--- src/rtl/cpu_pkg.sv ---
// Shared datapath sizing for the register file family.
// Latency: n/a (types and constants only).
// Backpressure: n/a.
package cpu_pkg;

  localparam int REG_DATA_W = 8;
  localparam int REG_ADDR_W = 2;
  localparam int REG_DEPTH  = 2 ** REG_ADDR_W;

  function automatic int depthOf(input int addrW);
    return 1 << addrW;
  endfunction

endpackage

--- src/rtl/regfile_rdport.sv ---
// One combinational read port: bank mux, same-cycle write bypass, zero-register mask.
// Latency: zero cycles (purely combinational).
// Backpressure: none; the port is always ready.
module regfile_rdport
  import cpu_pkg::*;
#(
  parameter int DATA_W   = REG_DATA_W,
  parameter int ADDR_W   = REG_ADDR_W,
  parameter int ZERO_REG = 0,
  parameter int BYPASS   = 1
) (
  input  logic [DATA_W-1:0] bank [depthOf(ADDR_W)],
  input  logic [ADDR_W-1:0] readAddr,
  input  logic              wrEn,
  input  logic [ADDR_W-1:0] wrAddr,
  input  logic [DATA_W-1:0] wrData,
  output logic [DATA_W-1:0] readData
);

  // Zero-register masking is applied last so it overrides the bypass.
  always_comb begin
    readData = bank[readAddr];
    if (BYPASS != 0 && wrEn && wrAddr == readAddr) begin
      readData = wrData;
    end
    if (ZERO_REG != 0 && readAddr == '0) begin
      readData = '0;
    end
  end

endmodule

--- src/rtl/regfile_shadow.sv ---
// 2-read/1-write register file with a one-deep shadow bank for context save/restore.
// Latency: reads combinational (optional write bypass); writes, Save and Restore take one edge.
// Backpressure: none; every request is accepted on the edge it is presented.
module regfile_shadow
  import cpu_pkg::*;
#(
  parameter int DATA_W   = REG_DATA_W,
  parameter int ADDR_W   = REG_ADDR_W,
  parameter int ZERO_REG = 0,
  parameter int BYPASS   = 1
) (
  input  logic              clk,
  input  logic              rst_n,
  input  logic              RegWrite,
  input  logic [ADDR_W-1:0] WriteR,
  input  logic [DATA_W-1:0] WriteD,
  input  logic [ADDR_W-1:0] Read1,
  input  logic [ADDR_W-1:0] Read2,
  output logic [DATA_W-1:0] ReadD1,
  output logic [DATA_W-1:0] ReadD2,
  input  logic              Save,
  input  logic              Restore,
  output logic              ShadowValid,
  output logic              RestoreErr
);

  localparam int DEPTH = depthOf(ADDR_W);

  logic [DATA_W-1:0] live       [DEPTH];
  logic [DATA_W-1:0] shadow     [DEPTH];
  logic [DATA_W-1:0] liveNext   [DEPTH];
  logic [DATA_W-1:0] shadowNext [DEPTH];
  logic              shadowValidQ;
  logic              restoreErrQ;
  logic              doRestore;
  logic              bypassEn;

  assign doRestore = Restore & shadowValidQ;
  // Keeps the bypass from leaking WriteD onto the read ports while reset is held.
  assign bypassEn  = RegWrite & rst_n;

  // Save and Restore both read pre-edge banks, so asserting both is a clean swap.
  always_comb begin
    for (int i = 0; i < DEPTH; i++) begin
      liveNext[i]   = doRestore ? shadow[i] : live[i];
      shadowNext[i] = Save ? live[i] : shadow[i];
      if (RegWrite && WriteR == ADDR_W'(i)) begin
        liveNext[i] = WriteD;
      end
      if (ZERO_REG != 0 && i == 0) begin
        liveNext[i]   = '0;
        shadowNext[i] = '0;
      end
    end
  end

  always_ff @(posedge clk or negedge rst_n) begin
    if (!rst_n) begin
      for (int i = 0; i < DEPTH; i++) begin
        live[i]   <= '0;
        shadow[i] <= '0;
      end
      shadowValidQ <= 1'b0;
      restoreErrQ  <= 1'b0;
    end else begin
      for (int i = 0; i < DEPTH; i++) begin
        live[i]   <= liveNext[i];
        shadow[i] <= shadowNext[i];
      end
      shadowValidQ <= Save | (shadowValidQ & ~Restore);
      restoreErrQ  <= restoreErrQ | (Restore & ~shadowValidQ);
    end
  end

  assign ShadowValid = shadowValidQ;
  assign RestoreErr  = restoreErrQ;

  regfile_rdport #(
    .DATA_W(DATA_W), .ADDR_W(ADDR_W), .ZERO_REG(ZERO_REG), .BYPASS(BYPASS)
  ) uRd1 (
    .bank(live), .readAddr(Read1), .wrEn(bypassEn),
    .wrAddr(WriteR), .wrData(WriteD), .readData(ReadD1)
  );

  regfile_rdport #(
    .DATA_W(DATA_W), .ADDR_W(ADDR_W), .ZERO_REG(ZERO_REG), .BYPASS(BYPASS)
  ) uRd2 (
    .bank(live), .readAddr(Read2), .wrEn(bypassEn),
    .wrAddr(WriteR), .wrData(WriteD), .readData(ReadD2)
  );

endmodule

--- config.mk ---
export PLATFORM = asap7
export DESIGN_NAME = regfile_shadow
export DESIGN_NICKNAME = d
export VERILOG_FILES = /design/src/rtl/cpu_pkg.sv /design/src/rtl/regfile_rdport.sv /design/src/rtl/regfile_shadow.sv
export SDC_FILE = /design/constraint.sdc
export NUM_CORES = 1
export LEC_CHECK = 0
export BUFFER_PORTS_ARGS = -buffer_cell BUFx2_ASAP7_75t_R
export CORE_MARGIN = 1.2
export CORE_UTILIZATION = 50
export CORNER = BC
export DETAILED_ROUTE_END_ITERATION = 10
export PLACE_DENSITY = 0.81
export RECOVER_POWER = 25
export SLEW_MARGIN = 30
export SYNTH_ARGS = -nofsm -noshare
export SYNTH_HDL_FRONTEND = slang
export SYNTH_SLANG_ARGS = --single-unit
--- constraint.sdc ---
# times in ps, capacitances in fF
create_clock -name clk -period 160 [get_ports clk]
set_input_delay 8 -clock clk [delete_from_list [all_inputs] [get_ports clk]]
set_output_delay 8 -clock clk [all_outputs]
set_load 1 [all_outputs]
==> Yosys cells after proc, flatten, opt, wreduce, memory -nomap -nowiden <==
Index checks and enable logic that the tools add are counted.
{ "word_totals": {"output_inout_bits": 18, "elab_cells": 54, "in_bits": 19, "ff_bits": 66} }
{ "classes": {"eq_ne": 5, "order_cmp": 2, "reduce_logical": 11, "bitwise_logic": 10, "muxes": 16} }
{ "op_table": {"columns": ["op", "count"], "rows": [
  ["two-way mux 8 bit", 14],
  ["binary-select mux 8 bit (select 2 bit)", 2],
  ["nonzero test 2 bit", 4],
  [">= comparator 3 bit (second input constant)", 2],
  ["logical AND 1 bit", 6],
  ["inverter 2 -> 3 bit", 2],
  ["AND 1 bit", 4],
  ["equality test 2 bit", 2],
  ["equality test 2 bit (second input constant)", 2],
  ["equality test 2 x 1 -> 1 bit (second input constant)", 1],
  ["zero test 2 bit", 1],
  ["inverter 1 bit", 2],
  ["OR 1 bit", 2]
]} }

==> Depth between registers and ports, before layout <==
Gate-level depths: netlist (run 1).
{ "depth": {"depth_word": 5, "ltp_mapped": 5, "ltp_nobuf": 3} }

==> Modules after synthesis <==
Synthesis (run 1) repeated with hierarchy kept, for this count alone.
{ "unflattened": {"hier_cells": 483, "area_unflattened_um2": 72.025} }
{ "modules_own_cells": {"columns": ["module", "area_each_um2", "cells_each", "n_inst", "seq_area_each_um2"], "rows": [
  ["regfile_shadow", 53.946, 367, 1, 25.019],
  ["regfile_rdport", 9.040, 58, 2, 0.000]
]} }

==> Worst setup path before layout (run 1) <==
No wires, ideal clock.
{ "synth_path": {"kind": "register -> register", "from": "register shadowValidQ (netlist: ShadowValid)", "to": "register live[24] in the netlist's numbering", "path_slack_ps": 14.1, "path_stages_with_launch": 5, "arrival_ps": 131.2, "required_time_ps": 145.3, "setup_time_ps": 14.7, "synth_period_minus_slack_ps": 145.9, "cell_sequence": "DFFASRHQNx1 INVx1 BUFx2 AO21x1 AO31x2"} }
{ "synth_via": {"elab_chain_cells": 2} }
{ "synth_lines": {"columns": ["item", "line_no", "text"], "rows": [
  ["start, declared", "regfile_shadow.sv:33", "logic shadowValidQ;"],
  ["start signal, assigned", "regfile_shadow.sv:70", "shadowValidQ <= Save | (shadowValidQ & ~Restore);"],
  ["AND 1 bit", "regfile_shadow.sv:38", "assign doRestore = Restore & shadowValidQ;"],
  ["nonzero test 2 bit (no source line)", null, null],
  ["end signal, assigned by index", "regfile_shadow.sv:67", "live[i] <= liveNext[i];"],
  ["end, declared", "regfile_shadow.sv:29", "logic [DATA_W-1:0] live [DEPTH];"]
]} }
No other way between the ends.
A chain may end at the register's enable or synchronous reset.

==> Worst setup path after layout (run 1) <==
{ "layout_path": {"from": "register live[29] in the netlist's numbering", "to": "output port ReadD2[5]"} }
{ "layout_via": {"elab_chain_cells": 4} }
{ "layout_lines": {"columns": ["item", "line_no", "text"], "rows": [
  ["binary-select mux 8 bit (select 2 bit)", "regfile_rdport.sv:22", "readData = bank[readAddr];"],
  ["two-way mux 8 bit (not written as such) (2 in a row)", "regfile_rdport.sv:22", null],
  ["two-way mux 8 bit", "regfile_rdport.sv:23", "if (BYPASS != 0 && wrEn && wrAddr == readAddr) begin"],
  ["end, declared", "regfile_shadow.sv:20", "output logic [DATA_W-1:0] ReadD2,"]
]} }
No other way between the ends. The select of a mux whose other input is x is not followed.

==> flow_summary.json, run 1 <==
{
  "drt_iter0_drc": 193,
  "clock_power_share_pct": 24.9,
  "finClkSkew_ps": 3.30,
  "place_congestion": 0.642,
  "fin_crit_sh_pct": 111,
  "dr.pass1.iters": 4,
  "synth_top_area_cell": "DFFASRHQNx1",
  "cts_tree": "done",
  "ys_async_sr_fraction_pct": 100,
  "cts-root-buf": "BUFx4",
  "htree_levels": 3,
  "ys_types": 23,
  "synth_top_area_share_pct": 37.1,
  "rows": 42,
  "timing.max_cap.violations": 0,
  "leakagePower_nw": 39.9,
  "required_ps": 152,
  "hold_viol": 0,
  "final_cell_area_um2": 81.2,
  "placed_cell_area_um2": 73.9,
  "start_util_pct": 51.4,
  "netlist_area_um2": 67.4,
  "power_density_nw_per_um2": 27400,
  "dp.cells": 638,
  "regToRegEndpoint": "live[21]",
  "hp-start": "Restore",
  "nets": 643,
  "fin_tns_setup_ps": -243,
  "worst-r2r-setup-slack_ps": 7,
  "n_antenna_cell": 0,
  "synth_common_cells": "DFFASRHQNx1 (66), NAND2x1 (64), INVx1 (63), OR3x1 (34)",
  "outcome": "complete, but fails checks",
  "multi_input_area_um2": 36.2,
  "ys_ff_latch": 66,
  "clock_sink_count": 66,
  "grt.overflow.total": 0,
  "synth_flop_cell": "DFFASRHQNx1",
  "critPathArrivalTime_ps": 169,
  "r2r_cells": 7,
  "grt_pass1_wl_um": 2480,
  "wire_per_inst_um": 2.26,
  "via_per_inst": 7.36,
  "drt-total-wl_um": 1610,
  "crit_start": "live[29]",
  "ys_top_cells_by_area": "DFFASRHQNx1 (37%), AO31x2 (11%), NAND2x1 (8.3%)",
  "regArea_um2": 25.0,
  "cts.clk_slew.worst_paths_ps": 17,
  "clockBufferDepth": 2,
  "fp.dieW_um": 14.0,
  "fin_cells": 713,
  "cts_made_buffers": 9,
  "die_y_um": 14.0,
  "ant_nets": 0,
  "r2r-start": "live[21]",
  "setup_slack_ps": -17.3,
  "peakVddDrop_mv": 8.74,
  "die-area_um2": 196,
  "post-route-min-period_ps": 177,
  "yosys_warnings": 1,
  "grt_pass1_vias": 4715,
  "coreArea_um2": 131,
  "hold-path-endpoint": "RestoreErr",
  "hold_path_depth": 3,
  "via_count": 5251,
  "violations": "setup timing",
  "grt_max_degree": 67,
  "p_comb_share_pct": 38.7,
  "synth_cells": 473,
  "p_seq_share_pct": 36.4,
  "maxSlewViolCount": 0,
  "power.internal_mw": 1.51,
  "synth_most_common_cell": "DFFASRHQNx1",
  "power_switching_uw": 714,
  "fmax_ghz": 5.64,
  "swShare_pct": 32.1,
  "m4_length_um": 152,
  "startpoint_type": "register",
  "syn_area_per_cell_um2": 0.143,
  "drc": 0,
  "rsz0062_at_grt": "true",
  "wl_m2_um": 531,
  "end_kind": "primary output",
  "worstPathMaxFanout": 3,
  "slew_headroom_pct": 31.1,
  "area_growth_syn_to_layout_pct": 20.5,
  "hpwlAfterDp_um": 1120,
  "hold_path.class": "input pin to register",
  "nFillCells": 628,
  "critPathKind": "register to primary output",
  "layout-drive-gt1-share_pct": 40.7,
  "insertion_delay_ps": 47,
  "boundaryPins": 37,
  "route.m3.wl_um": 843,
  "setup_viol": 16,
  "tightest_slew_ps": 220,
  "grt_usage_pct": 10.1,
  "synth-seq-area-share_pct": 37.1,
  "hold-worst-slack_ps": 6.57,
  "port-buffer-count": 36
}
logic make-up after synthesis:
family,share of synthesized area [%]
AOI/OAI and AO/OA,31.4
and+or+nand+nor,21.4
DFF,37.1
buffers and inverters,9.09
xor gates and xnor gates,0.952
other,0.0649
routing by layer:
metal | global-route usage (%) | vias up | share of wire [%]
M5 | 4.25 | 0 | 5.2
M4 | 1.76 | 82 | 9.4
M1 | - | 1893 | -
M6 | 0 | 0 | 0
M2 | 21.7 | 2892 | 33
M7 | 0 | - | 0
M3 | 21.6 | 384 | 52
sequential cells by signal (all words and copies together), names as in the netlist:
signal,flops
live,32
shadow,32
RestoreErr,1
ShadowValid,1
worst max-delay path by stage:
stage                     end  depth (start not counted)  slack, ps
finish              ReadD2[5]                          4        -17
global route        ReadD2[1]                          4        -22
CTS                 ReadD2[1]                          4        -17
detailed placement  ReadD2[3]                          5         17
global placement    ReadD2[7]                          5         20
floorplan            live[24]                          4         14
worst max-delay path, cell delays in order, from the launching register on:
cell and delay [ps]:
DFFASRHQNx1 45, INVx1 17, OA211x2 26, OA31x2 21, BUFx3 13
stage by stage:
| stage | power (mW) | setup slack, ps | util [%] |
|---|---|---|---|
| 3_5_place_dp | 1.54 | 17.0 | 56.4 |
| 2_1_floorplan | 1.41 | 14.1 | - |
| 6_report | 2.23 | -17.3 | 62.0 |
| 5_1_grt | 2.28 | -21.8 | 62.0 |
| 4_1_cts | 2.19 | -17.0 | 61.3 |
| 3_3_place_gp | 1.53 | 19.9 | 56.4 |
power by group through the flow:
| stage | registers (mW) | clock network (mW) | logic (mW) |
|---|---|---|---|
| 2_1_floorplan | 0.823 | 0 | 0.588 |
| 3_3_place_gp | 0.837 | 0 | 0.692 |
| 3_5_place_dp | 0.838 | 0 | 0.700 |
| 4_1_cts | 0.808 | 0.555 | 0.823 |
| 5_1_grt | 0.816 | 0.575 | 0.892 |
| 6_report | 0.810 | 0.555 | 0.862 |
cells in the final DEF (no fill, tap or decap), types with 3 or more instances in the layout:
| master | count |
|---|---|
| BUFx3 | 70 |
| DFFASRHQNx1 | 66 |
| TIEHIx1 | 66 |
| NAND2x1 | 64 |
| INVx1 | 61 |
| BUFx2 | 41 |
| OR3x1 | 34 |
| OA211x2 | 32 |
| OA21x2 | 32 |
| AO31x2 | 32 |
| AO21x1 | 26 |
| OR4x1 | 16 |
| OA31x2 | 16 |
| AND4x1 | 16 |
| AND3x1 | 16 |
| BUFx4 | 9 |
| OAI21x1 | 8 |
| XOR2x2 | 4 |
| BUFx6f | 4 |
| INVx2 | 3 |
| NAND2x2 | 3 |
| BUFx12 | 3 |
layout make-up:
class,instances,area share (%)
tie,66,3.55
sequential,66,30.8
clock inverter,2,0.197
multi-input combinational,302,44.6
timing repair buffer,115,11.9
tap,84,3.02
clock buffer,14,2.42
inverter,64,3.50
timing repair:
item	4_1_cts	5_1_grt
hold buffers	19	1
gates cloned	0	0
setup buffers	30	11
setup endpoints to repair	17	18
resized for setup	17	4
hold endpoints to repair	35	2
pin swaps	26	10
No activity file was read; power rests on OpenSTA's default activity.
==> run 2, diff against run 1 <==
CELL_PAD_IN_SITES_DETAIL_PLACEMENT = 1   (was default)
CELL_PAD_IN_SITES_GLOBAL_PLACEMENT = 2   (was default)
CORE_UTILIZATION = 42   (was 50)
PLACE_DENSITY = 0.93   (was 0.81)
==> run 2 against run 1 <==
  * The run still ends with setup timing unresolved
  * Utilization is 10 points lower
  * Register-to-register slack about the same
  * Die area up 16%
  * Sequential power about the same
  * Clock power fell by 12%
  * Global-route usage is 0.52 points lower
  * Total power is 3.6% lower
  * Sequential share of layout area about the same
  * Critical path type unchanged
  * Largest power group unchanged
==> flow_summary.json, run 2 (synthesized netlist as in run 1, its figures left out) <==
{
  "crit_start": "live[2]",
  "coreArea_um2": 156,
  "violations": "setup timing",
  "nFillCells": 1089,
  "cts-root-buf": "BUFx4",
  "grt_usage_pct": 9.61,
  "required_ps": 152,
  "maxSlewViolCount": 0,
  "fp.dieW_um": 15.1,
  "area_growth_syn_to_layout_pct": 20.4,
  "place_congestion": 0.620,
  "post-route-min-period_ps": 177,
  "drc": 0,
  "hold-worst-slack_ps": 5.06,
  "regArea_um2": 25.0,
  "crit_chain": "NAND2x1 > OA211x2 > OA31x2 > BUFx3",
  "critPathArrivalTime_ps": 169,
  "drt-total-wl_um": 1800,
  "via_per_inst": 7.44,
  "worstPathMaxFanout": 3,
  "fin_cells": 719,
  "cts_made_buffers": 9,
  "power_density_nw_per_um2": 26500,
  "port-buffer-count": 36,
  "grt_pass1_vias": 4927,
  "start_util_pct": 43.1,
  "rsz0062_at_grt": "true",
  "final_cell_mix": "DFFASRHQNx1 (66), TIEHIx1 (66), NAND2x1 (64), BUFx3 (64), INVx1 (61)",
  "finClkSkew_ps": 3.57,
  "ant_nets": 0,
  "hpwlAfterDp_um": 1220,
  "leakagePower_nw": 39.6,
  "hold_viol": 0,
  "die-area_um2": 227,
  "rows": 46,
  "nets": 641,
  "clockBufferDepth": 2,
  "cts.clk_slew.worst_paths_ps": 18,
  "dr.pass1.iters": 4,
  "tightest_slew_ps": 233,
  "htree_levels": 3,
  "boundaryPins": 37,
  "slew_headroom_pct": 27.1,
  "hold_path.class": "input pin to register",
  "worst-r2r-setup-slack_ps": 9,
  "outcome": "complete, but fails checks",
  "grt.overflow.total": 0,
  "cp_num_buf_inv": 1,
  "top_regs": "live: 32 flops, shadow: 32 flops",
  "hp-start": "Restore",
  "grt_pass1_wl_um": 2700,
  "layout-drive-gt1-share_pct": 40.5,
  "r2r-start": "ShadowValid",
  "n_antenna_cell": 0,
  "end_kind": "primary output",
  "via_count": 5352,
  "fmax_ghz": 5.63,
  "multi_input_area_um2": 36.2,
  "die_y_um": 15.1,
  "grt_max_degree": 67,
  "timing.max_cap.violations": 0,
  "insertion_delay_ps": 48,
  "fin_crit_sh_pct": 111,
  "crit_family": "flip-flops",
  "clock_sink_count": 66,
  "slowest_delay_ps": 52,
  "setup_slack_ps": -17.5,
  "peakVddDrop_mv": 4.91,
  "wire_per_inst_um": 2.50,
  "setup_viol": 16,
  "critical-path-slowest-cell": "DFFASRHQNx1",
  "drt_iter0_drc": 122,
  "cts_tree": "done",
  "dp.cells": 646,
  "startpoint_type": "register",
  "critPathKind": "register to primary output"
}
run 2: final cells by class:
type	instances	share of cell area (%)
Inverter	64	3.50
Tap cell	92	3.31
Timing Repair Buffer	113	11.9
Tie cell	66	3.56
Clock buffer	15	2.12
Clock inverter	1	0.0899
Sequential cell	66	30.8
Multi-Input combinational cell	302	44.6
run 2: report_power, final:
| group | internal [mW] | switching (mW) |
|---|---|---|
| Combinational | 0.455 | 0.396 |
| Clock | 0.258 | 0.228 |
| Sequential | 0.724 | 0.0850 |
| Total | 1.44 | 0.709 |
run 2: metrics by stage:
| step | setup TNS (ps) | worst slack, ps | instance area, µm² | utilization, % | power [mW] |
|---|---|---|---|---|---|
| 6_report | -243 | -17.5 | 81.1 | 51.9 | 2.15 |
| 2_1_floorplan | 0 | 14.1 | 70.2 | - | 1.41 |
| 3_3_place_gp | 0 | 17.2 | 74.3 | 47.6 | 1.54 |
| 4_1_cts | -254 | -17.7 | 80.3 | 51.4 | 2.12 |
| 3_5_place_dp | 0 | 14.7 | 74.3 | 47.6 | 1.55 |
| 5_1_grt | -336 | -24.1 | 81.1 | 51.9 | 2.21 |
run 2: layer usage:
layer  routed length (µm)  vias up  GRT usage [%]
M7                      0        -              0
M6                      0        0              0
M5                     86        0           4.28
M4                    162       64           1.40
M3                    900      321           19.2
M2                    648     3077           21.9
M1                      -     1890              -
run 2: worst register-to-register path, delay by kind of cell, from the launching register on:
family	cells	stage delay, ps
flip-flops	1	49
AO/OA/AOI/OAI	2	51
buffers and inverters	2	38
run 2: final timing paths:
check	depth (start not counted)	end
worst max register to register	4	live[6]
worst min-delay path	3	RestoreErr
worst max-delay path	4	ReadD1[2]
min in group asynchronous	2	shadow[28]
max in group asynchronous	2	live[10]
worst min register to register	2	shadow[29]
run 2: repair_timing:
item                                    4_1_cts  5_1_grt
pin swaps                                    25        8
endpoints found under the setup margin       17       17
hold endpoints to repair                     35        0
hold buffers                                 21        0
setup buffers                                27        9
gates resized for setup                      17        3
==> run 3, diff against run 2 <==
CORE_UTILIZATION = 43   (was 42)
PLACE_DENSITY = 0.94   (was 0.93)
SYNTH_HIERARCHICAL = 1   (was default)
SYNTH_MINIMUM_KEEP_SIZE = 0   (was default)
==> run 3 against run 2 <==
  * The run still ends with setup timing unresolved
  * Sequential share of layout area down 1.4 points
  * Maximum frequency down 2.2%
  * Hold slack worse by 1.4 ps
  * Highest routed layer unchanged
  * Largest cell class unchanged
  * Clock power down 7.2%
  * Sequential power down 2%
  * First-iteration DRC count down 19%
  * Flip-flop and latch count unchanged
  * Final area up 4.8%
==> flow_summary.json, run 3 <==
{
  "dr.pass1.iters": 4,
  "setup_slack_ps": -21.4,
  "start_util_pct": 44.2,
  "grt.overflow.total": 0,
  "startpoint_type": "register",
  "nFillCells": 1077,
  "place_congestion": 0.599,
  "synth_fa_ha_area_share_pct": 0,
  "n_antenna_cell": 0,
  "clockBufferDepth": 2,
  "wl_m2_um": 686,
  "port-buffer-count": 36,
  "maxSlewViolCount": 0,
  "htree_levels": 3,
  "boundaryPins": 37,
  "cts.clk_slew.worst_paths_ps": 17,
  "finClkSkew_ps": 2.70,
  "via_per_inst": 7.27,
  "top_layer": "M5",
  "fin_cells": 728,
  "required_ps": 152,
  "worstPathMaxFanout": 3,
  "synth_compound_area_share_pct": 34.6,
  "power_density_nw_per_um2": 25300,
  "drt-total-wl_um": 1790,
  "synth-seq-area-share_pct": 34.7,
  "top_regs": "live: 32 flops, shadow: 32 flops",
  "ys_top_cells_by_area": "DFFASRHQNx1 (35%), AO31x2 (16%), AO211x2 (10%)",
  "tightest_slew_ps": 236,
  "fin_tns_setup_ps": -309,
  "post-route-min-period_ps": 181,
  "outcome": "complete, but fails checks",
  "ant_nets": 0,
  "grt_usage_pct": 9.49,
  "via_count": 5289,
  "yosys_warnings": 34,
  "hold_viol": 0,
  "fp.dieW_um": 15.3,
  "final_cell_mix": "DFFASRHQNx1 (66), TIEHIx1 (66), BUFx3 (60)",
  "nets": 648,
  "hold_path_depth": 4,
  "synth_comb_area_leader": "compound AO/OA/AOI/OAI gates",
  "rsz0062_at_grt": "true",
  "die-area_um2": 235,
  "cts-root-buf": "BUFx4",
  "peakVddDrop_mv": 5.86,
  "synth_flop_cell": "DFFASRHQNx1",
  "ys_ff_latch": 66,
  "syn_area_per_cell_um2": 0.149,
  "drt_iter0_drc": 99,
  "synth_cells": 483,
  "grt_max_degree": 67,
  "netlist_area_um2": 72.0,
  "yosys.area_share.simple_pct": 19.9,
  "dp.cells": 654,
  "synth_common_cells": "INVx1 (68), DFFASRHQNx1 (66), AO31x2 (48), AO21x1 (34), OR3x1 (34)",
  "synth_top_area_share_pct": 34.7,
  "hold_path.class": "input pin to register",
  "area_growth_syn_to_layout_pct": 18.0,
  "finalPower_mw": 2.15,
  "critPathArrivalTime_ps": 173,
  "cts_tree": "done",
  "ys_types": 25,
  "setup_viol": 16,
  "ys_async_sr_fraction_pct": 100,
  "hpwlAfterDp_um": 1230,
  "slew_headroom_pct": 26.2,
  "synth_most_common_cell": "INVx1",
  "synth_xor_area_share_pct": 0.931,
  "fmax_ghz": 5.51,
  "route.m3.wl_um": 924,
  "drc": 0,
  "insertion_delay_ps": 48,
  "coreArea_um2": 163,
  "wire_per_inst_um": 2.46,
  "fin_crit_sh_pct": 113,
  "synth_top_area_cell": "DFFASRHQNx1",
  "grt_pass1_vias": 4976,
  "die_y_um": 15.3,
  "finish.utilization_pct": 52.1,
  "grt_pass1_wl_um": 2740,
  "layout-drive-gt1-share_pct": 47.3,
  "violations": "setup timing",
  "timing.max_cap.violations": 0,
  "r2r_cells": 4,
  "critPathKind": "register to primary output",
  "m4_length_um": 135,
  "dpl_worst_slack_ps": 10.5,
  "cts_made_buffers": 9,
  "clock_sink_count": 66,
  "end_kind": "primary output",
  "rows": 47,
  "leakagePower_nw": 40.8
}
[run 3: cell count changes after synthesis, sizes merged, moves of 10 or more]
| cell | previous run | this run |
|---|---|---|
| AND2 | 1 | 34 |
| NAND2 | 67 | 34 |
| AO211 | 0 | 32 |
| OA211 | 32 | 0 |
| AND4 | 16 | 32 |
| AO31 | 32 | 48 |
| OA31 | 16 | 0 |
| OR4 | 16 | 0 |
| INV | 64 | 74 |
[run 3: critical path, cell delays in order, from the launching register on]
cell	delay, ps
DFFASRHQNx1	48
INVx2	12
AND2x2	16
AO211x2	18
AO31x2	17
BUFx3	13
[run 3: cells by family after synthesis]
family | Yosys count
XOR/XNOR | 4
other | 1
flip-flops | 66
AND/OR/NAND/NOR | 152
AO/OA/AOI/OAI | 146
buffers and inverters | 114
[run 3: layout make-up]
cell class	instances	area [µm²]	area share, %
inverters	74	3.62	4.25
tie cells	66	2.89	3.40
clock buffers	12	1.34	1.58
flip-flops and latches	66	25.0	29.4
clock inverters	4	0.306	0.360
repair buffers	110	9.17	10.8
multi-input cells	302	39.9	47.0
well taps	94	2.74	3.22
[run 3: stage by stage]
step / hold WS, ps / instance area [µm²]
after floorplan: -8.90 / 74.9
after global placement: 37.3 / 78.1
after detailed placement: 38.0 / 78.1
after CTS: 0.204 / 84.0
after global routing: 0.0384 / 85.0
final: 3.69 / 85.0
[run 3: path summary, 6_finish.rpt]
path / start / end / slack (ps)
max in group asynchronous: rst_n / live[13] / 93
max reg2reg: ShadowValid / live[5] / 14
min reg2reg: live[28] / shadow[28] / 48
max: live[6] / ReadD1[6] / -21
min: WriteD[2] / live[18] / 4
min in group asynchronous: rst_n / shadow[27] / 15
[run 3: power breakdown]
group	internal [mW]	leakage (nW)	switching, mW
Clock	0.211	1.24	0.241
Combinational	0.483	31.5	0.429
Sequential	0.722	8.09	0.0680
[run 3: routing by layer]
metal,vias up,global-route usage [%]
M1,1900,-
M2,3053,21.1
M3,288,19.8
M4,48,2.24
M5,0,2.78
M6,0,0
M7,-,0
[run 3: what timing repair did]
| item | in CTS | in global routing |
|---|---|---|
| endpoints found under the hold margin | 32 | 5 |
| hold buffers | 22 | 4 |
| pin swaps | 14 | 2 |
| endpoints found under the setup margin | 17 | 17 |
| setup buffers | 24 | 8 |
| cloned | 0 | 0 |
| resized for setup | 32 | 1 |
